===== src/rtl/tl_phase_ctrl.sv =====
// tl_phase_ctrl: two-street traffic-light phase controller.
// Phases cycle GA -> YA -> GB -> YB -> GA. Green phases last between
// GREEN_MIN and GREEN_MAX cycles depending on cross traffic. Yellow phases
// last YELLOW_LEN cycles.
// Optional pedestrian feature: define TL_PED_EN to enable it. When the macro
// is undefined, ped_req is ignored and walk stays 0.
//
// Ports:
//   clk        rising-edge clock
//   reset      synchronous, active-high reset
//   Ta, Tb     traffic present on street A / B
//   ped_req    pedestrian request, single-cycle or level
//   La, Lb     lamp codes: 00 green, 01 yellow, 10 red
//   state      current phase: GA=00, YA=01, GB=10, YB=11
//   phase_chg  high for the first cycle of each phase entered after reset
//   walk       high for a whole green phase granted by a pedestrian exit
module tl_phase_ctrl #(
   parameter int unsigned GREEN_MIN  = 4,
   parameter int unsigned GREEN_MAX  = 16,
   parameter int unsigned YELLOW_LEN = 2,
   parameter int unsigned CW         = 5
) (
   input  logic       clk,
   input  logic       reset,
   input  logic       Ta,
   input  logic       Tb,
   input  logic       ped_req,
   output logic [1:0] La,
   output logic [1:0] Lb,
   output logic [1:0] state,
   output logic       phase_chg,
   output logic       walk
);

   typedef enum logic [1:0] {
      GA = 2'b00,
      YA = 2'b01,
      GB = 2'b10,
      YB = 2'b11
   } phase_e;

   localparam logic [1:0] LAMP_GREEN  = 2'b00;
   localparam logic [1:0] LAMP_YELLOW = 2'b01;
   localparam logic [1:0] LAMP_RED    = 2'b10;

   localparam logic [CW-1:0] GMIN_M1 = CW'(GREEN_MIN - 1);
   localparam logic [CW-1:0] GMAX_M1 = CW'(GREEN_MAX - 1);
   localparam logic [CW-1:0] YLEN_M1 = CW'(YELLOW_LEN - 1);

   phase_e          state_q, state_d;
   logic [CW-1:0]   cnt_q, cnt_d;
   logic [1:0]      la_q, la_d;
   logic [1:0]      lb_q, lb_d;
   logic            phase_chg_q, phase_chg_d;
   logic            walk_q, walk_d;
   logic            walk_arm_q, walk_arm_d;

   logic            traffic_c;
   logic            min_ok_c;
   logic            max_hit_c;
   logic            green_exit_c;
   logic            yellow_exit_c;
   logic            ped_exit_c;
   logic            ped_pend_c;

`ifdef TL_PED_EN
   // Pending pedestrian request; dropped (with any same-edge request) on yellow entry
   logic ped_pend_q, ped_pend_d;

   always_comb begin
      ped_pend_d = ped_pend_q | ped_req;
      if (green_exit_c) begin
         ped_pend_d = 1'b0;
      end
   end

   always_ff @(posedge clk) begin
      if (reset) begin
         ped_pend_q <= 1'b0;
      end else begin
         ped_pend_q <= ped_pend_d;
      end
   end

   assign ped_pend_c = ped_pend_q;
`else
   logic unused_ped_req;
   assign unused_ped_req = ped_req;
   assign ped_pend_c     = 1'b0;
`endif

   // State register
   always_ff @(posedge clk) begin
      if (reset) begin
         state_q     <= GA;
         cnt_q       <= '0;
         la_q        <= LAMP_GREEN;
         lb_q        <= LAMP_RED;
         phase_chg_q <= 1'b0;
         walk_q      <= 1'b0;
         walk_arm_q  <= 1'b0;
      end else begin
         state_q     <= state_d;
         cnt_q       <= cnt_d;
         la_q        <= la_d;
         lb_q        <= lb_d;
         phase_chg_q <= phase_chg_d;
         walk_q      <= walk_d;
         walk_arm_q  <= walk_arm_d;
      end
   end

   // Next-state: phase exit decision and phase timer
   always_comb begin
      state_d       = state_q;
      green_exit_c  = 1'b0;
      yellow_exit_c = 1'b0;
      traffic_c     = (state_q == GB) ? Tb : Ta;
      min_ok_c      = (cnt_q >= GMIN_M1);
      max_hit_c     = (cnt_q == GMAX_M1);
      case (state_q)
         GA, GB: begin
            if (max_hit_c || (min_ok_c && (!traffic_c || ped_pend_c))) begin
               green_exit_c = 1'b1;
            end
         end
         default: begin
            if (cnt_q == YLEN_M1) begin
               yellow_exit_c = 1'b1;
            end
         end
      endcase
      // Exit owed to the pedestrian only: traffic still waiting and max not hit
      ped_exit_c = green_exit_c && !max_hit_c && traffic_c && ped_pend_c;
      if (green_exit_c || yellow_exit_c) begin
         case (state_q)
            GA:      state_d = YA;
            YA:      state_d = GB;
            GB:      state_d = YB;
            default: state_d = GA;
         endcase
      end
      cnt_d = (green_exit_c || yellow_exit_c) ? '0 : cnt_q + CW'(1);
   end

   // Outputs: registered lamp codes, phase pulse and walk for the next phase
   always_comb begin
      la_d        = LAMP_RED;
      lb_d        = LAMP_RED;
      phase_chg_d = green_exit_c | yellow_exit_c;
      walk_d      = walk_q;
      walk_arm_d  = walk_arm_q;
      case (state_d)
         GA:      la_d = LAMP_GREEN;
         YA:      la_d = LAMP_YELLOW;
         GB:      lb_d = LAMP_GREEN;
         default: lb_d = LAMP_YELLOW;
      endcase
      // Walk is armed at a pedestrian-caused green exit and shown during the
      // next green phase, which begins once the intervening yellow ends.
      if (green_exit_c) begin
         walk_d     = 1'b0;
         walk_arm_d = ped_exit_c;
      end else if (yellow_exit_c) begin
         walk_d     = walk_arm_q;
         walk_arm_d = 1'b0;
      end
   end

   assign La        = la_q;
   assign Lb        = lb_q;
   assign state     = state_q;
   assign phase_chg = phase_chg_q;
   assign walk      = walk_q;

endmodule


===== config.mk =====
export PLATFORM = ihp-sg13g2
export DESIGN_NAME = tl_phase_ctrl
export DESIGN_NICKNAME = d
export VERILOG_FILES = /design/src/rtl/tl_phase_ctrl.sv
export SDC_FILE = /design/constraint.sdc
export NUM_CORES = 1
export LEC_CHECK = 0
export BUFFER_PORTS_ARGS = -buffer_cell sg13g2_buf_2
export CAP_MARGIN = 20
export CORE_AREA = 20 20 83 86
export CTS_BUF_LIST = sg13g2_buf_4
export DETAILED_ROUTE_END_ITERATION = 6
export DIE_AREA = 0 0 103 106
export PLACE_DENSITY = 0.53
export SLEW_MARGIN = 20
export SYNTH_ARGS = -nofsm -noshare
export SYNTH_HDL_FRONTEND = slang
export SYNTH_SLANG_ARGS = --single-unit

===== constraint.sdc =====
create_clock -name clk -period 0.9 [get_ports clk]
set_input_delay 0.18 -clock clk [delete_from_list [all_inputs] [get_ports clk]]
set_output_delay 0.18 -clock clk [all_outputs]
set_load 0.01 [all_outputs]

==> results of run 1 <==
## flip-flops by register name (all words and copies together) (netlist names)
signal	cells
La	1
Lb	2
cnt_q	5
phase_chg	1
state	2
## what timing repair did
item / in CTS / in global routing
hold endpoints to repair: 0 / 0
hold buffers: 0 / 0
setup buffers: 0 / 1
resized for setup: 0 / 9
setup endpoints to repair: 0 / 7
## per-stage QoR
step                cells  hold WS [ps]  worst slack, ps  setup TNS, ps
CTS                    80         149.6            19.76              0
detailed placement     76         321.7            30.94              0
global placement       76         312.7            23.53              0
floorplan              61         235.9            68.42              0
global route           81         146.1           -47.57         -258.4
finish                 81         153.3            29.54              0
## area by class of cell
cell class | instances | area (sq um)
inverter | 2 | 10.89
sequential | 11 | 546.1
multi-input combinational | 34 | 393.7
timing repair buffer | 18 | 150.6
tie | 12 | 87.09
fill | 243 | 2537
clock buffer | 3 | 43.55
clock inverter | 1 | 5.443
## routing by layer
layer   vias up  GRT usage, %  wire [um]
Metal1      227             -          -
Metal3        2         3.226        653
Metal5        -             0          0
Metal2      172         5.057        870
Metal4        0             0         25
## cells in the mapped netlist
master,count
nor2b_1,1
nand3_1,1
buf_1,2
nor2_1,4
o21ai_1,1
nand3b_1,1
inv_1,2
tielo,1
nand2b_1,1
or2_1,3
a21oi_1,1
nor3_2,1
nor3_1,6
xnor2_1,3
and2_1,2
tiehi,1
a221oi_1,1
a21o_1,1
or3_1,1
and4_1,1
xor2_1,2
a21oi_2,1
mux2_1,1
nand2_1,1
dfrbpq_1,11
## path summary, 6_finish.rpt
check | from | end | slack (ps)
max | cnt_q[2] | cnt_q[3] | 30
min | reset | phase_chg | 150
max reg2reg | cnt_q[2] | cnt_q[3] | 30
min reg2reg | state[1] | La[0] | 290
## where the power goes
group,switching [uW],internal (uW)
clock,106,126
combinational,50.8,49.5
sequential,17.2,698
total,174,873
## cell families after synthesis
logic type	Yosys count	synth area share, %
simple gates	23	23.14
flops	11	56.79
compound gates	5	6.310
xor+xnor	5	7.648
buf+inv	4	2.677
other cells	2	1.530
mux	1	1.912
==> impl_results.md, run 1 <==
- Initial antenna violation count: 0
- Cell family with most CP delay: simple AND/OR/NAND/NOR gates
- Cell Pwr Density: 846.5 nW/um^2
- CTS Root Cell: buf_4
- Post-synthesis area per instance: 18.61 sq um
- Dominant cell type by area after synthesis: dfrbpq_1
- Setup CP Type: reg2reg
- Post-Syn Area: 948.9 sq um
- Drt wl/cell: 19.12 um
- P_leak: 0.1654 uW
- Die width: 103 um
- CP Cell Sequence: nor3_2, a221oi_1, or2_2, nor3_1
- Remaining global-route overflow: 0
- Total CTS buffers: 3
- Sequential share of the synthesized area: 56.79%
- DRC viols: 0
- Worst setup SP type: flop
- Most frequent cells in the layout: tiehi (11), buf_2 (11), dfrbpq_1 (7), buf_1 (7)
- VDD IR-drop max: 0.003581 V
- P&R area growth vs syn: 30.40%
- First-pass GRT wire length: 2.167 mm
- Pre-antenna DRT Iters: 4
- Insertion delay to the later sink of the worst-skew pair: 170 ps
- Gr usage total: 2.004%
- Placed inst area: 1149 sq um
- Final setup viols: 0
- Worst Path Buf+Inv: 0
- CTS tree: built
- Yosys warnings: 1
- Vias/cell: 4.951
- Max incr delay on CP: 200 ps
- Diode count: 0
- Tap cells: 0
- Fin area: 1237 sq um
- Min Tclk post-route: 870.5 ps
- Syn Inst Count: 51
- Worst rel slew slack: 93.04%
- Status: finished, final reports clean
- Final Total Pwr: 1048 uW
- Worst slew pin tran: 174.5 ps
- Max-fanout violation count: 0
- CTS H-tree depth: 1
- NumNets Final: 87
- #FFs+latches synth: 11
- Core footprint: 3774 sq um
- Clk slew on worst S/H paths: 40 ps
- Detailed placement HPWL: 1.129 mm
- Worst Setup End Kind: flop
- Critical-path top delay cell: dfrbpq_2
- Max Clock Freq: 1.149 GHz
- Post-synth top area share: 56.79%
- Max clock buf depth: 2
- Critical path depth: 4
- Final core utilization: 32.79%
- Die area: 10920 sq um
- Hold Fails Final Rpt: 0
- CP required: 940 ps
- FF-to-FF path depth: 4
- CP arrival: 910 ps
- WHS Path Cells: 2
- Share of layout cells above drive strength 1: 29.63%
- Synth area leaders: dfrbpq_1 (57%), nor3_1 (5.7%), xnor2_1 (4.6%), nor2_1 (3.1%), xor2_1 (3.1%)
- Tcrit/Tclk final: 96.72%
- Iter 0 DRT Violations: 1
- Worst Skew: 1.793 ps
- Clk sink count: 11
- Post-route antenna net violation count: 0
- I/O pin cnt: 13
- Pin count of the biggest net entering global routing: 7
- GP Congestion: 0.4694
- Hold Path Class: in2reg
- Final WL: 1.549 mm
- Final slew viol count: 0
- Via count: 401
- Unique cell type count in the Yosys netlist: 25
- Vias in the first global route: 389
- Die Y: 106 um
- Crit-path max FO: 5
- Port Buffers: 10
- Max-capacitance violation count: 0
- Core Rows: 16
- Initial Util: 25.14%
(Power assumes the default switching activity.)
==> inputs of run 2 (changes only) <==
ABC_AREA = 1   (was default)
PLACE_DENSITY = 0.52   (was 0.53)
==> impl_results.md, run 2 <==
- Final core utilization: 32.21%
- Via count: 382
- Final setup viols: 0
- Diode count: 0
- WHS Path Cells: 2
- Top FF cell, synth: dfrbpq_1
- CTS tree: built
- Final slew viol count: 0
- Tcrit/Tclk final: 93.28%
- Port Buffers: 10
- Unique cell type count in the Yosys netlist: 17
- Cell Pwr Density: 870.9 nW/um^2
- Core footprint: 3774 sq um
- CTS Root Cell: buf_4
- Die Y: 106 um
- Max incr delay on CP: 210 ps
- Setup ws final: 60.49 ps
- I/O pin cnt: 13
- VDD IR-drop max: 0.005053 V
- Total CTS buffers: 3
- Worst reg2reg setup slack: 60 ps
- Top post-synthesis cells by count: dfrbpq_1 (11), nor2_1 (9), inv_1 (7)
- Post-Syn Area: 914.5 sq um
- Pre-antenna DRT Iters: 3
- Share of layout cells above drive strength 1: 36.47%
- Clk slew on worst S/H paths: 40 ps
- Worst slew pin tran: 152.8 ps
- Remaining global-route overflow: 0
- Initial Util: 24.23%
- Post-synth top area share: 58.93%
- Post-route antenna net violation count: 0
- NumNets Final: 91
- CP dominant cell by count: nand2_2
- Reg-to-reg critical path startpoint: cnt_q[1]
- Initial antenna violation count: 0
- Critical-path top delay cell: dfrbpq_2
- Placed Cells: 74
- Clk sink count: 11
- Routed wl Metal3: 711 um
- Core Rows: 16
- Syn Inst Count: 55
- Vias in the first global route: 406
- P_leak: 0.1635 uW
- Min-delay src: reset
- Sequential share of the synthesized area: 58.93%
- RSZ-0062 raised after global routing: yes
- Worst Setup End Kind: flop
- Hold EP: phase_chg
- Synth area leaders: dfrbpq_1 (59%), nor2_1 (7.1%), xnor2_1 (6.3%), inv_1 (4.2%), nand2_2 (3.6%)
- #FFs+latches synth: 11
- Die width: 103 um
- Dominant cell type by area after synthesis: dfrbpq_1
- Final WL: 1.424 mm
- FF-to-FF path depth: 7
- Post-synthesis area per instance: 16.63 sq um
- Pin count of the biggest net entering global routing: 7
- Yosys warnings: 1
- Max reg flops: 5
- First-pass GRT wire length: 2.332 mm
- Largest Register: cnt_q
- Final Total Pwr: 1059 uW
- Commonest non-fill, non-tap cell in the layout: tiehi
- Drt wl/cell: 16.75 um
- Max Clock Freq: 1.191 GHz
- Max clock buf depth: 2
- Pre-CTS setup slack: 11.47 ps
- Insertion delay to the later sink of the worst-skew pair: 170 ps
- CP required: 950 ps
- CP Cell Sequence: nand2_2, nor2_2, nand3_1, nand2_2, nand2_2, nand2_2, nor2_2
- GP Congestion: 0.4886
- Most common cell in the netlist: dfrbpq_1
- Hold Path Class: in2reg
- Vias/cell: 4.494
- DRC viols: 0
- Finished Layout Cells: 85
- CTS H-tree depth: 1
- Wl on Metal2: 712 um
- Routed wl Metal4: 0 um
- P&R area growth vs syn: 32.94%
- Most frequent cells in the layout: tiehi (11), buf_2 (10), dfrbpq_1 (8), inv_1 (8), buf_1 (8)
- Min Tclk post-route: 839.5 ps
- Hold buffer count at cts: 0
- Worst setup SP type: flop
- Max-fanout violation count: 0
- CP arrival: 890 ps
- Status: finished, final reports clean
- Setup CP Type: reg2reg
- Gr usage total: 2.023%
- Max-capacitance violation count: 0
- Hold Fails Final Rpt: 0
- Reg2reg end: cnt_q[3]
- Worst rel slew slack: 93.91%
- Crit-path max FO: 5
- Tap cells: 0
- Worst Skew: 2.636 ps
- Die area: 10920 sq um
- Detailed placement HPWL: 1.156 mm
- Iter 0 DRT Violations: 6
run 2: changes by cell type after synthesis, moves of 2 or more:
cell and change:
or2_1 -3, nand2_1 +3, nor3_1 -6, xor2_1 -2, and2_1 -2, nand2_2 +3, inv_1 +5, a21oi_1 +2
nand3_1 +2, nor2_2 +2, nor2_1 +5
run 2: layout make-up:
cell class	count	area, sq um
tie cells	12	87.09
clock buffers	3	43.55
fillers	259	2558
multi-input cells	32	341.1
flip-flops and latches	11	544.3
clock inverters	1	5.443
repair buffers	18	148.8
inverters	8	45.36
run 2: worst max path at each step:
stage / startpoint / slack, ps / endpoint
finish: cnt_q[1] / 60 / cnt_q[3]
global route: cnt_q[1] / -40 / cnt_q[3]
CTS: cnt_q[1] / 10 / cnt_q[3]
detailed placement: cnt_q[1] / 10 / cnt_q[3]
global placement: cnt_q[1] / 50 / Lb[0]
floorplan: cnt_q[0] / 120 / cnt_q[0]
run 2: through the flow:
| stage | cell area (sq um) | hold WS, ps | setup TNS, ps |
|---|---|---|---|
| after global routing | 1216 | 148.6 | -157.6 |
| after CTS | 1127 | 141.4 | 0 |
| after detailed placement | 1071 | 305.0 | 0 |
| after floorplan | 987.0 | 232.7 | 0 |
| after global placement | 1071 | 295.7 | 0 |
| final | 1216 | 144.2 | 0 |
run 2: cell families after synthesis:
| logic type | share of synthesized area, % |
|---|---|
| simple gates | 22.62 |
| flops | 58.93 |
| buf+inv | 6.548 |
| compound gates | 3.968 |
| xor+xnor | 6.349 |
| other cells | 1.587 |
run 2: timing repair:
item                       in CTS  in global routing
setup endpoints to repair       1                 11
setup buffers                   1                  6
resized for setup               0                 12
pin swaps                       0                  6
run 2: where the power goes:
group,internal (uW),switching (uW),total [uW]
sequential,705,18.0,723
clock,126,103,229
combinational,44.3,62.6,107
total,875,184,1060
run 2: layer usage:
layer   global-route usage (%)  vias up  share of wire, %
Metal4                       0        0                 0
Metal3                   3.325        0                50
Metal2                   5.011      158                50
Metal5                       0        -                 0
Metal1                       -      224                 -
run 2: worst max-delay path, delay by kind of cell (launching register included):
family | cells | cell delay [ps]
AND/OR/NAND/NOR | 7 | 520
flip-flops | 1 | 210
==> inputs of run 3 (changes only) <==
GPL_TIMING_DRIVEN = 0   (was default)
PLACE_DENSITY = default   (was 0.52)
PLACE_DENSITY_LB_ADDON = 0.08   (was default)
==> impl_results.md, run 3 (synthesized netlist as in run 2, its figures left out) <==
- Status: finished, final reports clean
- Port Buffers: 10
- Remaining global-route overflow: 0
- Share of layout cells above drive strength 1: 34.48%
- Die width: 103 um
- CTS tree: built
- Initial Util: 24.23%
- Core Rows: 16
- Critical-path top delay cell: dfrbpq_2
- Initial antenna violation count: 0
- Post-route antenna net violation count: 0
- Drt wl/cell: 16.66 um
- Worst Skew: 1.191 ps
- Core footprint: 3774 sq um
- Worst Setup End Kind: flop
- Routed wl Metal4: 13 um
- Final WL: 1.449 mm
- Max Clock Freq: 1.153 GHz
- Setup ws final: 32.46 ps
- Die area: 10920 sq um
- Clk slew on worst S/H paths: 40 ps
- VDD IR-drop max: 0.003414 V
- First-pass GRT wire length: 2.246 mm
- CP arrival: 930 ps
- Wl on Metal2: 871 um
- Hold buffer count at cts: 0
- DRC viols: 0
- Pre-CTS setup slack: -12.88 ps
- Die Y: 106 um
- CTS Root Cell: buf_4
- Max clock buf depth: 2
- Via count: 371
- RSZ-0062 raised after global routing: yes
- CP Cell Sequence: nand2_2, nor2_2, nand3_1, nand2_2, nand2_2, nand2_2, nor2_1
- Cell Pwr Density: 875.7 nW/um^2
- Routed wl Metal3: 564 um
- Pre-antenna DRT Iters: 3
- GP Congestion: 0.4531
- Max incr delay on CP: 210 ps
- NumNets Final: 93
- I/O pin cnt: 13
- Storage cell area: 544.3 sq um
- CP required: 960 ps
- Cell family with most CP delay: simple AND/OR/NAND/NOR gates
- Tcrit/Tclk final: 96.39%
- Pin count of the biggest net entering global routing: 7
- Crit-path max FO: 5
- Max-fanout violation count: 0
- Detailed placement HPWL: 1.096 mm
- Area of the multi-input gates: 330.2 sq um
- Placed inst area: 1078 sq um
- Gr usage total: 2.100%
- Total CTS buffers: 3
- Largest Register: cnt_q
- Max-capacitance violation count: 0
- Clk sink count: 11
- Hold Path Class: in2reg
- CTS H-tree depth: 1
- Vias in the first global route: 366
- CP dominant cell by count: nand2_2
- Setup CP Type: reg2reg
- Final core utilization: 32.31%
- Hold Fails Final Rpt: 0
- P_leak: 0.1621 uW
- Worst Path Buf+Inv: 0
- P&R area growth vs syn: 33.33%
- Vias/cell: 4.264
- Insertion delay to the later sink of the worst-skew pair: 170 ps
- Commonest non-fill, non-tap cell in the layout: tiehi
- Diode count: 0
- Worst rel slew slack: 94.28%
- Final slew viol count: 0
- Max reg flops: 5
- Iter 0 DRT Violations: 14
- Worst slew pin tran: 143.5 ps
- Filler Cells Inserted: 266
- Tap cells: 0
- Min Tclk post-route: 867.5 ps
- Worst setup SP type: flop
- Most frequent cells in the layout: tiehi (11), buf_1 (10), buf_2 (10)
- Final setup viols: 0
- Fin area: 1219 sq um
run 3: cell count changes in the layout (fill, tap and decap cells not counted):
cell / previous run / this run
nor2b_2: 0 / 1
nor4_2: 1 / 0
nor4_1: 0 / 1
nand2_2: 6 / 5
nand2_1: 1 / 2
nor2b_1: 1 / 0
buf_1: 8 / 10
run 3: layout make-up:
class / instances / share of cell area [%]
buffer: 2 / 1.190
clock buffer: 3 / 3.571
clock inverter: 1 / 0.4464
inverter: 8 / 3.720
multi-input combinational: 32 / 27.08
sequential: 11 / 44.64
tie: 12 / 7.143
timing repair buffer: 18 / 12.20
run 3: timing repair:
item / CTS / global route
pin swaps: 1 / 10
endpoints found under the setup margin: 7 / 11
setup buffers: 1 / 8
resized for setup: 2 / 9
run 3: path summary, 6_finish.rpt:
check	start	slack [ps]	cells past startpoint	end
worst max-delay path	cnt_q[1]	30	7	cnt_q[3]
worst min-delay path	reset	140	2	phase_chg
worst max register to register	cnt_q[1]	30	7	cnt_q[3]
worst min register to register	state[1]	330	1	La[0]
run 3: where the power goes:
| part | switching [uW] | internal [uW] | total (uW) |
|---|---|---|---|
| Combinational | 64.5 | 47.8 | 112 |
| Sequential | 14.7 | 705 | 719 |
| Clock | 110 | 126 | 236 |
| Total | 189 | 878 | 1070 |
run 3: metrics by stage:
step                      hold slack (ps)  TNS, ps  total power [uW]  std cells
after floorplan                     232.7        0             784.9         65
after global placement              299.9        0             817.1         75
after detailed placement            301.3   -46.83             816.9         75
after CTS                           134.1        0              1057         80
after global routing                131.7   -235.8              1121         87
final                               143.8        0              1068         87
run 3: per-layer routing:
layer,up-vias,share of wire (%),track usage [%]
Metal1,229,-,-
Metal2,140,60,5.563
Metal3,2,39,3.193
Metal4,0,0.90,0
Metal5,-,0,0
